## config.mk

```make
export PLATFORM = asap7
export DESIGN_NAME = chip8_ram_arbiter
export DESIGN_NICKNAME = d
export VERILOG_FILES = /design/src/rtl/chip8_pkg.sv /design/src/rtl/chip8_ram_arbiter.sv
export SDC_FILE = /design/constraint.sdc
export NUM_CORES = 1
export LEC_CHECK = 0
export ABC_AREA = 1
export BUFFER_PORTS_ARGS = -buffer_cell BUFx2_ASAP7_75t_R
export CAP_MARGIN = 5
export CORE_MARGIN = 0.75
export CORE_UTILIZATION = 50
export CORNER = WC
export DETAILED_ROUTE_END_ITERATION = 8
export PLACE_DENSITY = 0.83
export SLEW_MARGIN = 20
export SYNTH_ARGS = -nofsm -noshare
export SYNTH_HDL_FRONTEND = slang
export SYNTH_SLANG_ARGS = --single-unit
export TNS_END_PERCENT = 5
```

## constraint.sdc

```tcl
# times in ps, capacitances in fF
create_clock -name clock -period 857 [get_ports clock]
set_clock_uncertainty 5 [all_clocks]
set_input_delay 171.4 -clock clock [delete_from_list [all_inputs] [get_ports clock]]
set_output_delay 171.4 -clock clock [all_outputs]
set_load 10 [all_outputs]
```

## src/rtl/chip8_pkg.sv

```systemverilog
// -----------------------------------------------------------------------------
// chip8_pkg
// Shared definitions for the CHIP-8 memory subsystem.
//   CHIP8_ADDR_W : default RAM address width (4 KiB address space)
//   arb_state_e  : RAM arbiter FSM state, named after the command issued
//                  in the current cycle
//   req_id_e     : identifies a RAM requester (CPU or video scanout)
// -----------------------------------------------------------------------------
package chip8_pkg;

  localparam int CHIP8_ADDR_W = 12;

  typedef enum logic [1:0] {
    IDLE     = 2'd0,  // no command issued
    CPU      = 2'd1,  // CPU command issued
    VID      = 2'd2,  // video command issued
    CPU_LOCK = 2'd3   // CPU command issued with cpu_lock high
  } arb_state_e;

  typedef enum logic {
    REQ_CPU = 1'b0,
    REQ_VID = 1'b1
  } req_id_e;

endpackage : chip8_pkg

```

## src/rtl/chip8_ram_arbiter.sv

```systemverilog
// -----------------------------------------------------------------------------
// chip8_ram_arbiter
// Shares one single-port RAM between the CPU (read/write) and the video
// scanout (read-only). Requests are evaluated every cycle N; the winner's RAM
// command is registered at the end of N, its gnt pulses in N+1 and, for a
// read, its rvalid pulses in N+2 with rdata taken straight from the RAM.
// Ties use round-robin, except while the CPU holds a lock: then the CPU keeps
// winning until the video request has waited VID_MAX_WAIT cycles.
//
// Parameters
//   ADDR_W        RAM address width
//   VID_MAX_WAIT  cycles a pending video request may wait under a CPU lock
//                 (1..15)
// Ports
//   clock, reset                       clock; asynchronous active-low reset
//   cpu_req/we/lock, cpu_addr/wdata    CPU request
//   cpu_gnt, cpu_rvalid, cpu_rdata     CPU accept pulse, read strobe, data
//   vid_req, vid_addr                  video read request
//   vid_gnt, vid_rvalid, vid_rdata     video accept pulse, read strobe, data
//   ram_address_out/data_out/write     registered RAM command
//   ram_data_in                        RAM read data (one cycle after address)
//   conflict_count                     cycles with both requests pending,
//                                      saturating; present only when
//                                      CHIP8_ARB_PERF_EN is defined
// -----------------------------------------------------------------------------
module chip8_ram_arbiter
  import chip8_pkg::*;
#(
  parameter int ADDR_W       = CHIP8_ADDR_W,
  parameter int VID_MAX_WAIT = 4
) (
  input  logic              clock,
  input  logic              reset,
  input  logic              cpu_req,
  input  logic              cpu_we,
  input  logic              cpu_lock,
  input  logic [ADDR_W-1:0] cpu_addr,
  input  logic [7:0]        cpu_wdata,
  output logic              cpu_gnt,
  output logic              cpu_rvalid,
  output logic [7:0]        cpu_rdata,
  input  logic              vid_req,
  input  logic [ADDR_W-1:0] vid_addr,
  output logic              vid_gnt,
  output logic              vid_rvalid,
  output logic [7:0]        vid_rdata,
  output logic [ADDR_W-1:0] ram_address_out,
  output logic [7:0]        ram_data_out,
  output logic              ram_write,
  input  logic [7:0]        ram_data_in
`ifdef CHIP8_ARB_PERF_EN
  ,
  output logic [15:0]       conflict_count
`endif
);

  localparam logic [3:0] WAIT_MAX = 4'(VID_MAX_WAIT);

  arb_state_e        state_q, state_d;
  req_id_e           last_q, last_d;
  logic [3:0]        vid_wait_q, vid_wait_d;
  logic              cpu_gnt_q, cpu_gnt_d;
  logic              vid_gnt_q, vid_gnt_d;
  logic              cpu_rvalid_q, cpu_rvalid_d;
  logic              vid_rvalid_q, vid_rvalid_d;
  logic [ADDR_W-1:0] ram_address_q, ram_address_d;
  logic [7:0]        ram_data_q, ram_data_d;
  logic              ram_write_q, ram_write_d;

  logic              cpu_win;
  logic              vid_win;

  // Winner selection for the current cycle.
  always_comb begin : arbitrate
    // NOTE: every variable gets a default before any branch so no path leaves
    // it unassigned; otherwise synthesis infers a latch.
    cpu_win = 1'b0;
    vid_win = 1'b0;
    if (cpu_req && vid_req) begin
      if (state_q == CPU_LOCK) begin
        // The lock only delays video; once its wait saturates video wins.
        cpu_win = (vid_wait_q < WAIT_MAX);
      end else begin
        cpu_win = (last_q == REQ_VID);
      end
      vid_win = !cpu_win;
    end else begin
      cpu_win = cpu_req;
      vid_win = vid_req;
    end
  end

  always_comb begin : next_state
    state_d       = IDLE;
    last_d        = last_q;
    ram_address_d = ram_address_q;  // address holds when no command is issued
    ram_data_d    = 8'h00;
    ram_write_d   = 1'b0;
    cpu_gnt_d     = cpu_win;
    vid_gnt_d     = vid_win;
    // The RAM answers the command presented this cycle in the next one, so
    // the strobe follows the gnt by one cycle; CPU writes return nothing.
    cpu_rvalid_d  = cpu_gnt_q && !ram_write_q;
    vid_rvalid_d  = vid_gnt_q;

    if (cpu_win) begin
      state_d       = cpu_lock ? CPU_LOCK : CPU;
      last_d        = REQ_CPU;
      ram_address_d = cpu_addr;
      ram_write_d   = cpu_we;
      ram_data_d    = cpu_we ? cpu_wdata : 8'h00;
    end else if (vid_win) begin
      state_d       = VID;
      last_d        = REQ_VID;
      ram_address_d = vid_addr;
    end

    // Wait counter follows the visible vid_gnt pulse, not the decision.
    if (vid_gnt_q) begin
      vid_wait_d = 4'd0;
    end else if (vid_req && (vid_wait_q < WAIT_MAX)) begin
      vid_wait_d = vid_wait_q + 4'd1;
    end else begin
      vid_wait_d = vid_wait_q;
    end
  end

  // NOTE: state is updated with non-blocking assignments so every flop samples
  // the values from before the edge, independent of statement order.
  always_ff @(posedge clock or negedge reset) begin
    if (!reset) begin
      // NOTE: an asynchronous reset clears every flop immediately, so an access
      // in flight is cancelled and no gnt/rvalid can appear afterwards.
      state_q       <= IDLE;
      last_q        <= REQ_VID;  // CPU wins the first tie
      vid_wait_q    <= 4'd0;
      cpu_gnt_q     <= 1'b0;
      vid_gnt_q     <= 1'b0;
      cpu_rvalid_q  <= 1'b0;
      vid_rvalid_q  <= 1'b0;
      ram_address_q <= '0;
      ram_data_q    <= 8'h00;
      ram_write_q   <= 1'b0;
    end else begin
      state_q       <= state_d;
      last_q        <= last_d;
      vid_wait_q    <= vid_wait_d;
      cpu_gnt_q     <= cpu_gnt_d;
      vid_gnt_q     <= vid_gnt_d;
      cpu_rvalid_q  <= cpu_rvalid_d;
      vid_rvalid_q  <= vid_rvalid_d;
      ram_address_q <= ram_address_d;
      ram_data_q    <= ram_data_d;
      ram_write_q   <= ram_write_d;
    end
  end

  assign cpu_gnt         = cpu_gnt_q;
  assign vid_gnt         = vid_gnt_q;
  assign cpu_rvalid      = cpu_rvalid_q;
  assign vid_rvalid      = vid_rvalid_q;
  // Read data is forced to zero outside its strobe so nothing stale leaks out.
  assign cpu_rdata       = cpu_rvalid_q ? ram_data_in : 8'h00;
  assign vid_rdata       = vid_rvalid_q ? ram_data_in : 8'h00;
  assign ram_address_out = ram_address_q;
  assign ram_data_out    = ram_data_q;
  assign ram_write       = ram_write_q;

`ifdef CHIP8_ARB_PERF_EN
  logic [15:0] conflict_q, conflict_d;

  always_comb begin
    conflict_d = conflict_q;
    if (cpu_req && vid_req && (conflict_q != 16'hFFFF)) begin
      conflict_d = conflict_q + 16'd1;
    end
  end

  always_ff @(posedge clock or negedge reset) begin
    if (!reset) begin
      conflict_q <= 16'h0000;
    end else begin
      conflict_q <= conflict_d;
    end
  end

  assign conflict_count = conflict_q;
`endif

endmodule : chip8_ram_arbiter

```

==> summary.md, run 1 <==
| Metric | Value |
|---|---|
| Status | complete, no violations |
| Clock Sinks | 31 |
| Setup violations, final | 0 |
| Diode count | 0 |
| Crit end category | output port |
| Crit Path Category | reg -> out |
| CTS Root Cell | BUFx2 |
| WL/cell | 1.289 um |
| Worst slew margin | 35.51% |
| Int Power | 53.67 uW |
| Unrepaired setup endpoints after global routing | false |
| Global route total overflow | 0 |
| Ports | 87 |
| CTS max path bufs | 2 |
| Drt first pass iters | 2 |
| Area leader, netlist | DFFASRHQNx1 |
| HP Start | vid_wait_q[3]$_DFFE_PN0P_ |
| CP startpoint kind | flop |
| Site row count | 26 |
| CP Max Fanout | 9 |
| Initial core utilization | 50.53% |
| Final Max Tran Viols | 0 |
| Area grow syn2layout | 36.14% |
| Die Y | 8.584 um |
| Top-count cell post-synth | INVx1 |
| Count of different cell masters after synthesis | 17 |
| Global Route Usage Sum | 8.237% |
| Vias in the first global route | 1994 |
| VDD IR-drop max | 0.6656 mV |
| Final hold violation count | 0 |
| Die W | 8.584 um |
| Cell count after placement | 349 |
| Fmax | 1.965 GHz |
| Die area | 73.69 um2 |
| Async set-reset flop share out of synthesis | 100.0% |
| Routability-driven placement congestion ratio | 0.5551 |
| Largest net degree at the start of global routing | 32 |
| Post-Route WL | 460 um |
| Layout cell share with drive strength beyond 1 | 38.03% |
| Post-Syn Area per Cell | 0.1328 um2 |
| Synthesized area | 25.09 um2 |
| Setup tns final | 0 ps |
| YS warnings | 1 |
| Switch share | 44.13% |
| Logic gate share of total power | 43.0% |
| Hold_buf cts | 0 |
| Drt via density | 5.345 |
| Final HPWL DP | 384.7 um |
| Fin util | 68.79% |
| Min Tclk post-route | 508.8 ps |
| Critical path arrival | 332 ps |
| Period utilisation layout | 59.37% |
| Yosys reg bits | 31 |
| Via count | 1908 |
| Net switching power figure | 42.63 uW |
| Starting DRT DRC Count | 16 |
| PostCTS Resize Cnt | 0 |
| Detail Route Antenna Nets | 0 |
| Dominant cells by area after synthesis | DFFASRHQNx1 47%, NOR2x1 11%, OAI21x1 7.4% |
| Reg2reg start | state_q[0]$_DFF_PN0_ |
| Dpl ws | 287.4 ps |
| Final Cell Area | 34.16 um2 |
| Most instantiated cells after synthesis | 39 x INVx1, 31 x DFFASRHQNx1, 31 x NOR2x1 |
| Core area | 49.66 um2 |
| Area of placed instances | 33.37 um2 |
| Total CTS buffers | 5 |
| Sequential group share of total power | 34.1% |
| Power per Cell Area | 2828 mW/mm2 |
| Slew @ Worst Pin | 206.4 ps |
| Top-area cell type share of the netlist area | 46.83% |
| WP data required | 681 ps |
| Sequential area share after synthesis | 46.83% |
| First-pass GRT wire length | 786 um |
| Leak pwr | 0.3156 uW |
| Setup ws final | 348.2 ps |
| Hold Path Class | reg -> reg |
| DRC Markers | 0 |
| CTS tree | built |
| H-tree depth | 2 |
| Max-cap violation count | 0 |
| # port buffers | 86 |
| Post-Syn Instances | 189 |
| Clock power share | 22.9% |
| Clock Pin Slew Worst Setup and Hold Paths | 42 ps |
| Critical Path Start | vid_rvalid$_DFF_PN0_ |
| Postcts setup bufs | 0 |
| Fin cells | 357 |
| Top_reg_cell synth | DFFASRHQNx1 |
| Fin nets | 350 |
| Clock latency on the worst-skew pair | 73 ps |
[power groups by stage]
stage / Sequential (uW) / Clock, uW / Combinational (uW)
3_5_place_dp: 33.7 / 0 / 41.8
5_1_grt: 33.2 / 23.4 / 43.3
2_1_floorplan: 32.6 / 0 / 33.9
4_1_cts: 33.0 / 22.4 / 41.8
6_report: 32.9 / 22.2 / 41.5
3_3_place_gp: 33.6 / 0 / 41.5
[routing by layer]
| layer | track usage, % | routed length, um |
|---|---|---|
| M7 | 0 | 0 |
| M3 | 17.15 | 227 |
| M2 | 15.19 | 148 |
| M5 | 4.157 | 33 |
| M4 | 3.734 | 50 |
| M6 | 0 | 0 |
[registers in the layout (all words and copies together) (netlist names)]
name and cells:
cpu_rvalid 1, last_q 1, ram_address_out 12, ram_data_out 8
ram_write 1, state_q 2, vid_gnt 1, vid_rvalid 1
vid_wait_q 4
[layout by cell type, fill, tap and decap left out, types with 2 or more instances in the layout]
| cell | count |
|---|---|
| AND2x2 | 15 |
| AND3x1 | 6 |
| AND3x2 | 2 |
| AOI21x1 | 14 |
| BUFx2 | 93 |
| BUFx8 | 2 |
| DFFASRHQNx1 | 31 |
| INVx1 | 39 |
| NAND2x1 | 20 |
| NOR2x1 | 31 |
| NOR2x2 | 2 |
| OAI21x1 | 16 |
| TIEHIx1 | 31 |
[worst paths after layout]
check                                            endpoint  slack, ps  cells after the start
hold / removal                  vid_wait_q[3]$_DFFE_PN0P_         84                      1
hold reg to reg                 vid_wait_q[3]$_DFFE_PN0P_         84                      1
min in group asynchronous  ram_address_out[3]$_DFFE_PN0P_        123                      1
setup / recovery                             vid_rdata[1]        348                      2
max in group asynchronous              last_q$_DFFE_PN1P_        626                      1
setup reg to reg           ram_address_out[5]$_DFFE_PN0P_        392                      6
[logic make-up (layout without fill, tap and decap cells)]
family                 count (synthesis)  count (layout)  synth area share, %
AND/OR/NAND/NOR                       78              78                28.30
buffers and inverters                 48             134                10.34
AO/OA/AOI/OAI                         31              31                14.35
flip-flops                            31              31                46.83
other                                  1              31               0.1743
[critical path, stage by stage, from the launching register on]
cell         delay (ps)
DFFASRHQNx1         153
NOR2x1               42
BUFx2                63
[final cells by class]
type / instances / area (um2)
fillers: 291 / 15.50
flip-flops and latches: 31 / 11.75
multi-input cells: 109 / 10.70
repair buffers: 87 / 6.342
inverters: 39 / 1.706
well taps: 52 / 1.516
tie cells: 31 / 1.356
clock buffers: 8 / 0.7873
[per-stage QoR]
step	total power, uW	hold slack (ps)
after floorplan	66.47	80.38
after global placement	75.17	83.89
after detailed placement	75.48	85.60
after CTS	97.24	84.59
after global routing	99.91	89.45
final	96.62	83.77
(Power assumes the default switching activity.)
==> inputs of run 2 (changes only) <==
CORE_UTILIZATION = 49   (was 50)
PLACE_DENSITY = 0.82   (was 0.83)
clock period = 530 ps   (was 857 ps; I/O delays follow)
==> summary.md, run 2 (same netlist as run 1, synthesis figures left out) <==
| Metric | Value |
|---|---|
| Multi-input gate area | 10.70 um2 (unchanged) |
| Sequential cell area | 11.75 um2 (unchanged) |
| # port buffers | 86 (unchanged) |
| Most frequent cells in the layout | 96 x BUFx2, 39 x INVx1, 31 x NOR2x1, 31 x DFFASRHQNx1, 31 x TIEHIx1 |
| Diode count | 0 (unchanged) |
| Starting DRT DRC Count | 54 (+38) |
| CP Max Fanout | 9 (unchanged) |
| Power per Cell Area | 4593 mW/mm2 (+62%) |
| Most common cell after layout, fill and taps aside | BUFx2 |
| CP Buf/Inv Count | 1 (unchanged) |
| Leak pwr | 0.3209 uW (+1.7%) |
| Die W | 8.656 um (+0.84%) |
| Final hold violation count | 0 (unchanged) |
| WL/cell | 1.291 um (+0.18%) |
| Min Tclk post-route | 449.2 ps |
| Global Route Usage Sum | 8.336% (+0.099 points) |
| Die area | 74.93 um2 (+1.7%) |
| Hold_buf cts | 0 (unchanged) |
| Max-cap violation count | 0 (unchanged) |
| Area grow syn2layout | 37.42% |
| Detail Route Antenna Nets | 0 (unchanged) |
| WP data required | 419 ps (-262 ps) |
| CP startpoint kind | flop |
| Fmax | 2.226 GHz |
| CTS max path bufs | 2 (unchanged) |
| Post-Route WL | 466 um (+1.3%) |
| Die Y | 8.656 um (+0.84%) |
| Drt first pass iters | 2 (unchanged) |
| Ports | 87 (unchanged) |
| Period utilisation layout | 84.75% |
| FF-to-FF setup slack | 131 ps (-261 ps) |
| Worst slew margin | 35.00% (-0.51 points) |
| Total CTS buffers | 5 (unchanged) |
| Slew @ Worst Pin | 208.0 ps (+1.625 ps) |
| Routability-driven placement congestion ratio | 0.5342 (-3.8%) |
| Critical path arrival | 338 ps (+6 ps) |
| VDD IR-drop max | 1.337 mV (+100%) |
| Critical-path top delay cell | DFFASRHQNx1 |
| Crit end category | output port |
| Vias in the first global route | 1966 (-1.4%) |
| Worst Hold End | ram_data_out[6]$_DFF_PN0_ |
| Max reg flops | 12 (unchanged) |
| Cell-by-cell trace of the critical path | NOR2x1 > BUFx2 |
| Global route total overflow | 0 (unchanged) |
| Setup tns final | 0 ps (unchanged) |
| DRC Markers | 0 (unchanged) |
| Clock Sinks | 31 (unchanged) |
| Setup ws final | 80.83 ps (-267.4 ps) |
| Final Max Tran Viols | 0 (unchanged) |
| First-pass GRT wire length | 799 um (+1.7%) |
| FILL cells | 278 (-4.5%) |
| Clock Pin Slew Worst Setup and Hold Paths | 47 ps (+6 ps) |
| Cell count after placement | 353 (+1.1%) |
| Final HPWL DP | 379.4 um (-1.4%) |
| Initial core utilization | 50.14% (-0.38 points) |
| Core area | 50.04 um2 (+0.76%) |
| Unrepaired setup endpoints after global routing | false |
| Clock latency on the worst-skew pair | 75 ps (+2 ps) |
| HP Start | cpu_wdata[6] |
| Reg2reg start | vid_wait_q[2]$_DFFE_PN0P_ |
| Fin Hold WS | 40.14 ps (-43.63 ps) |
| Via count | 1922 (+0.73%) |
| Crit path max-delay family | flip-flops |
| CTS Root Cell | BUFx2 |
| Drt via density | 5.324 (-0.38%) |
| CTS tree | built |
| Hold Path Stages | 2 (+1) |
| Fin cells | 361 (+1.1%) |
| Fin nets | 354 (+1.1%) |
| Status | complete, no violations |
| Setup violations, final | 0 (unchanged) |
| Dpl ws | 126.7 ps (-160.7 ps) |
| PostCTS Resize Cnt | 0 (unchanged) |
| Postcts setup bufs | 0 (unchanged) |
| H-tree depth | 2 (unchanged) |
| Crit Path Category | reg -> out |
| Worst reg2reg path depth | 6 (unchanged) |
| Largest stage delay on the critical path | 154 ps (+2 ps) |
| Layout cell share with drive strength beyond 1 | 38.83% (+0.80 points) |
| Hold Path Class | in -> reg |
| RR Endpoint | ram_address_out[10]$_DFFE_PN0P_ |
| Largest net degree at the start of global routing | 32 (unchanged) |
| Site row count | 26 (unchanged) |
run 2: cell count changes in the layout (fill, tap and decap cells not counted), sizes merged:
cell / previous run / this run
BUF: 95 / 98
INV: 39 / 40
run 2: how the worst max path moves through the flow:
stage	from	slack [ps]	end	cells past startpoint
3_5_place_dp	cpu_req	127	ram_address_out[10]$_DFFE_PN0P_	7
6_report	cpu_rvalid$_DFF_PN0_	81	cpu_rdata[0]	2
5_1_grt	cpu_rvalid$_DFF_PN0_	66	cpu_rdata[2]	2
3_3_place_gp	cpu_req	130	ram_address_out[9]$_DFFE_PN0P_	7
4_1_cts	cpu_rvalid$_DFF_PN0_	79	cpu_rdata[0]	2
2_1_floorplan	state_q[0]$_DFF_PN0_	178	ram_address_out[0]$_DFFE_PN0P_	6
run 2: power breakdown:
group | leakage, uW | switching (uW) | total [uW] | internal, uW
Sequential | 0.0704 | 4.34 | 53.1 | 48.7
Combinational | 0.237 | 47.8 | 67.7 | 19.6
Clock | 0.0133 | 18.3 | 37.6 | 19.3
Total | 0.321 | 70.5 | 158 | 87.6
run 2: per-stage QoR:
step	utilization, %	instance area, um2	total power [uW]
detailed placement	67.28	33.67	122.3
finish	68.91	34.48	158.4
global placement	67.28	33.67	121.8
global route	68.91	34.48	163.7
floorplan	-	26.40	107.3
CTS	68.91	34.48	159.3
run 2: per-layer routing:
layer	global-route usage (%)	up-vias	wire, um
M1	-	766	-
M2	16.26	970	161
M3	16.75	130	220
M4	4.142	56	49
M5	3.723	0	34
M6	0	0	0
M7	0	-	0
run 2: area by class of cell:
class / instances / share of cell area, %
tap: 52 / 4.397
sequential: 31 / 34.08
inverter: 39 / 4.947
tie: 31 / 3.932
clock buffer: 7 / 2.156
multi-input combinational: 109 / 31.04
timing repair buffer: 91 / 19.24
clock inverter: 1 / 0.2114
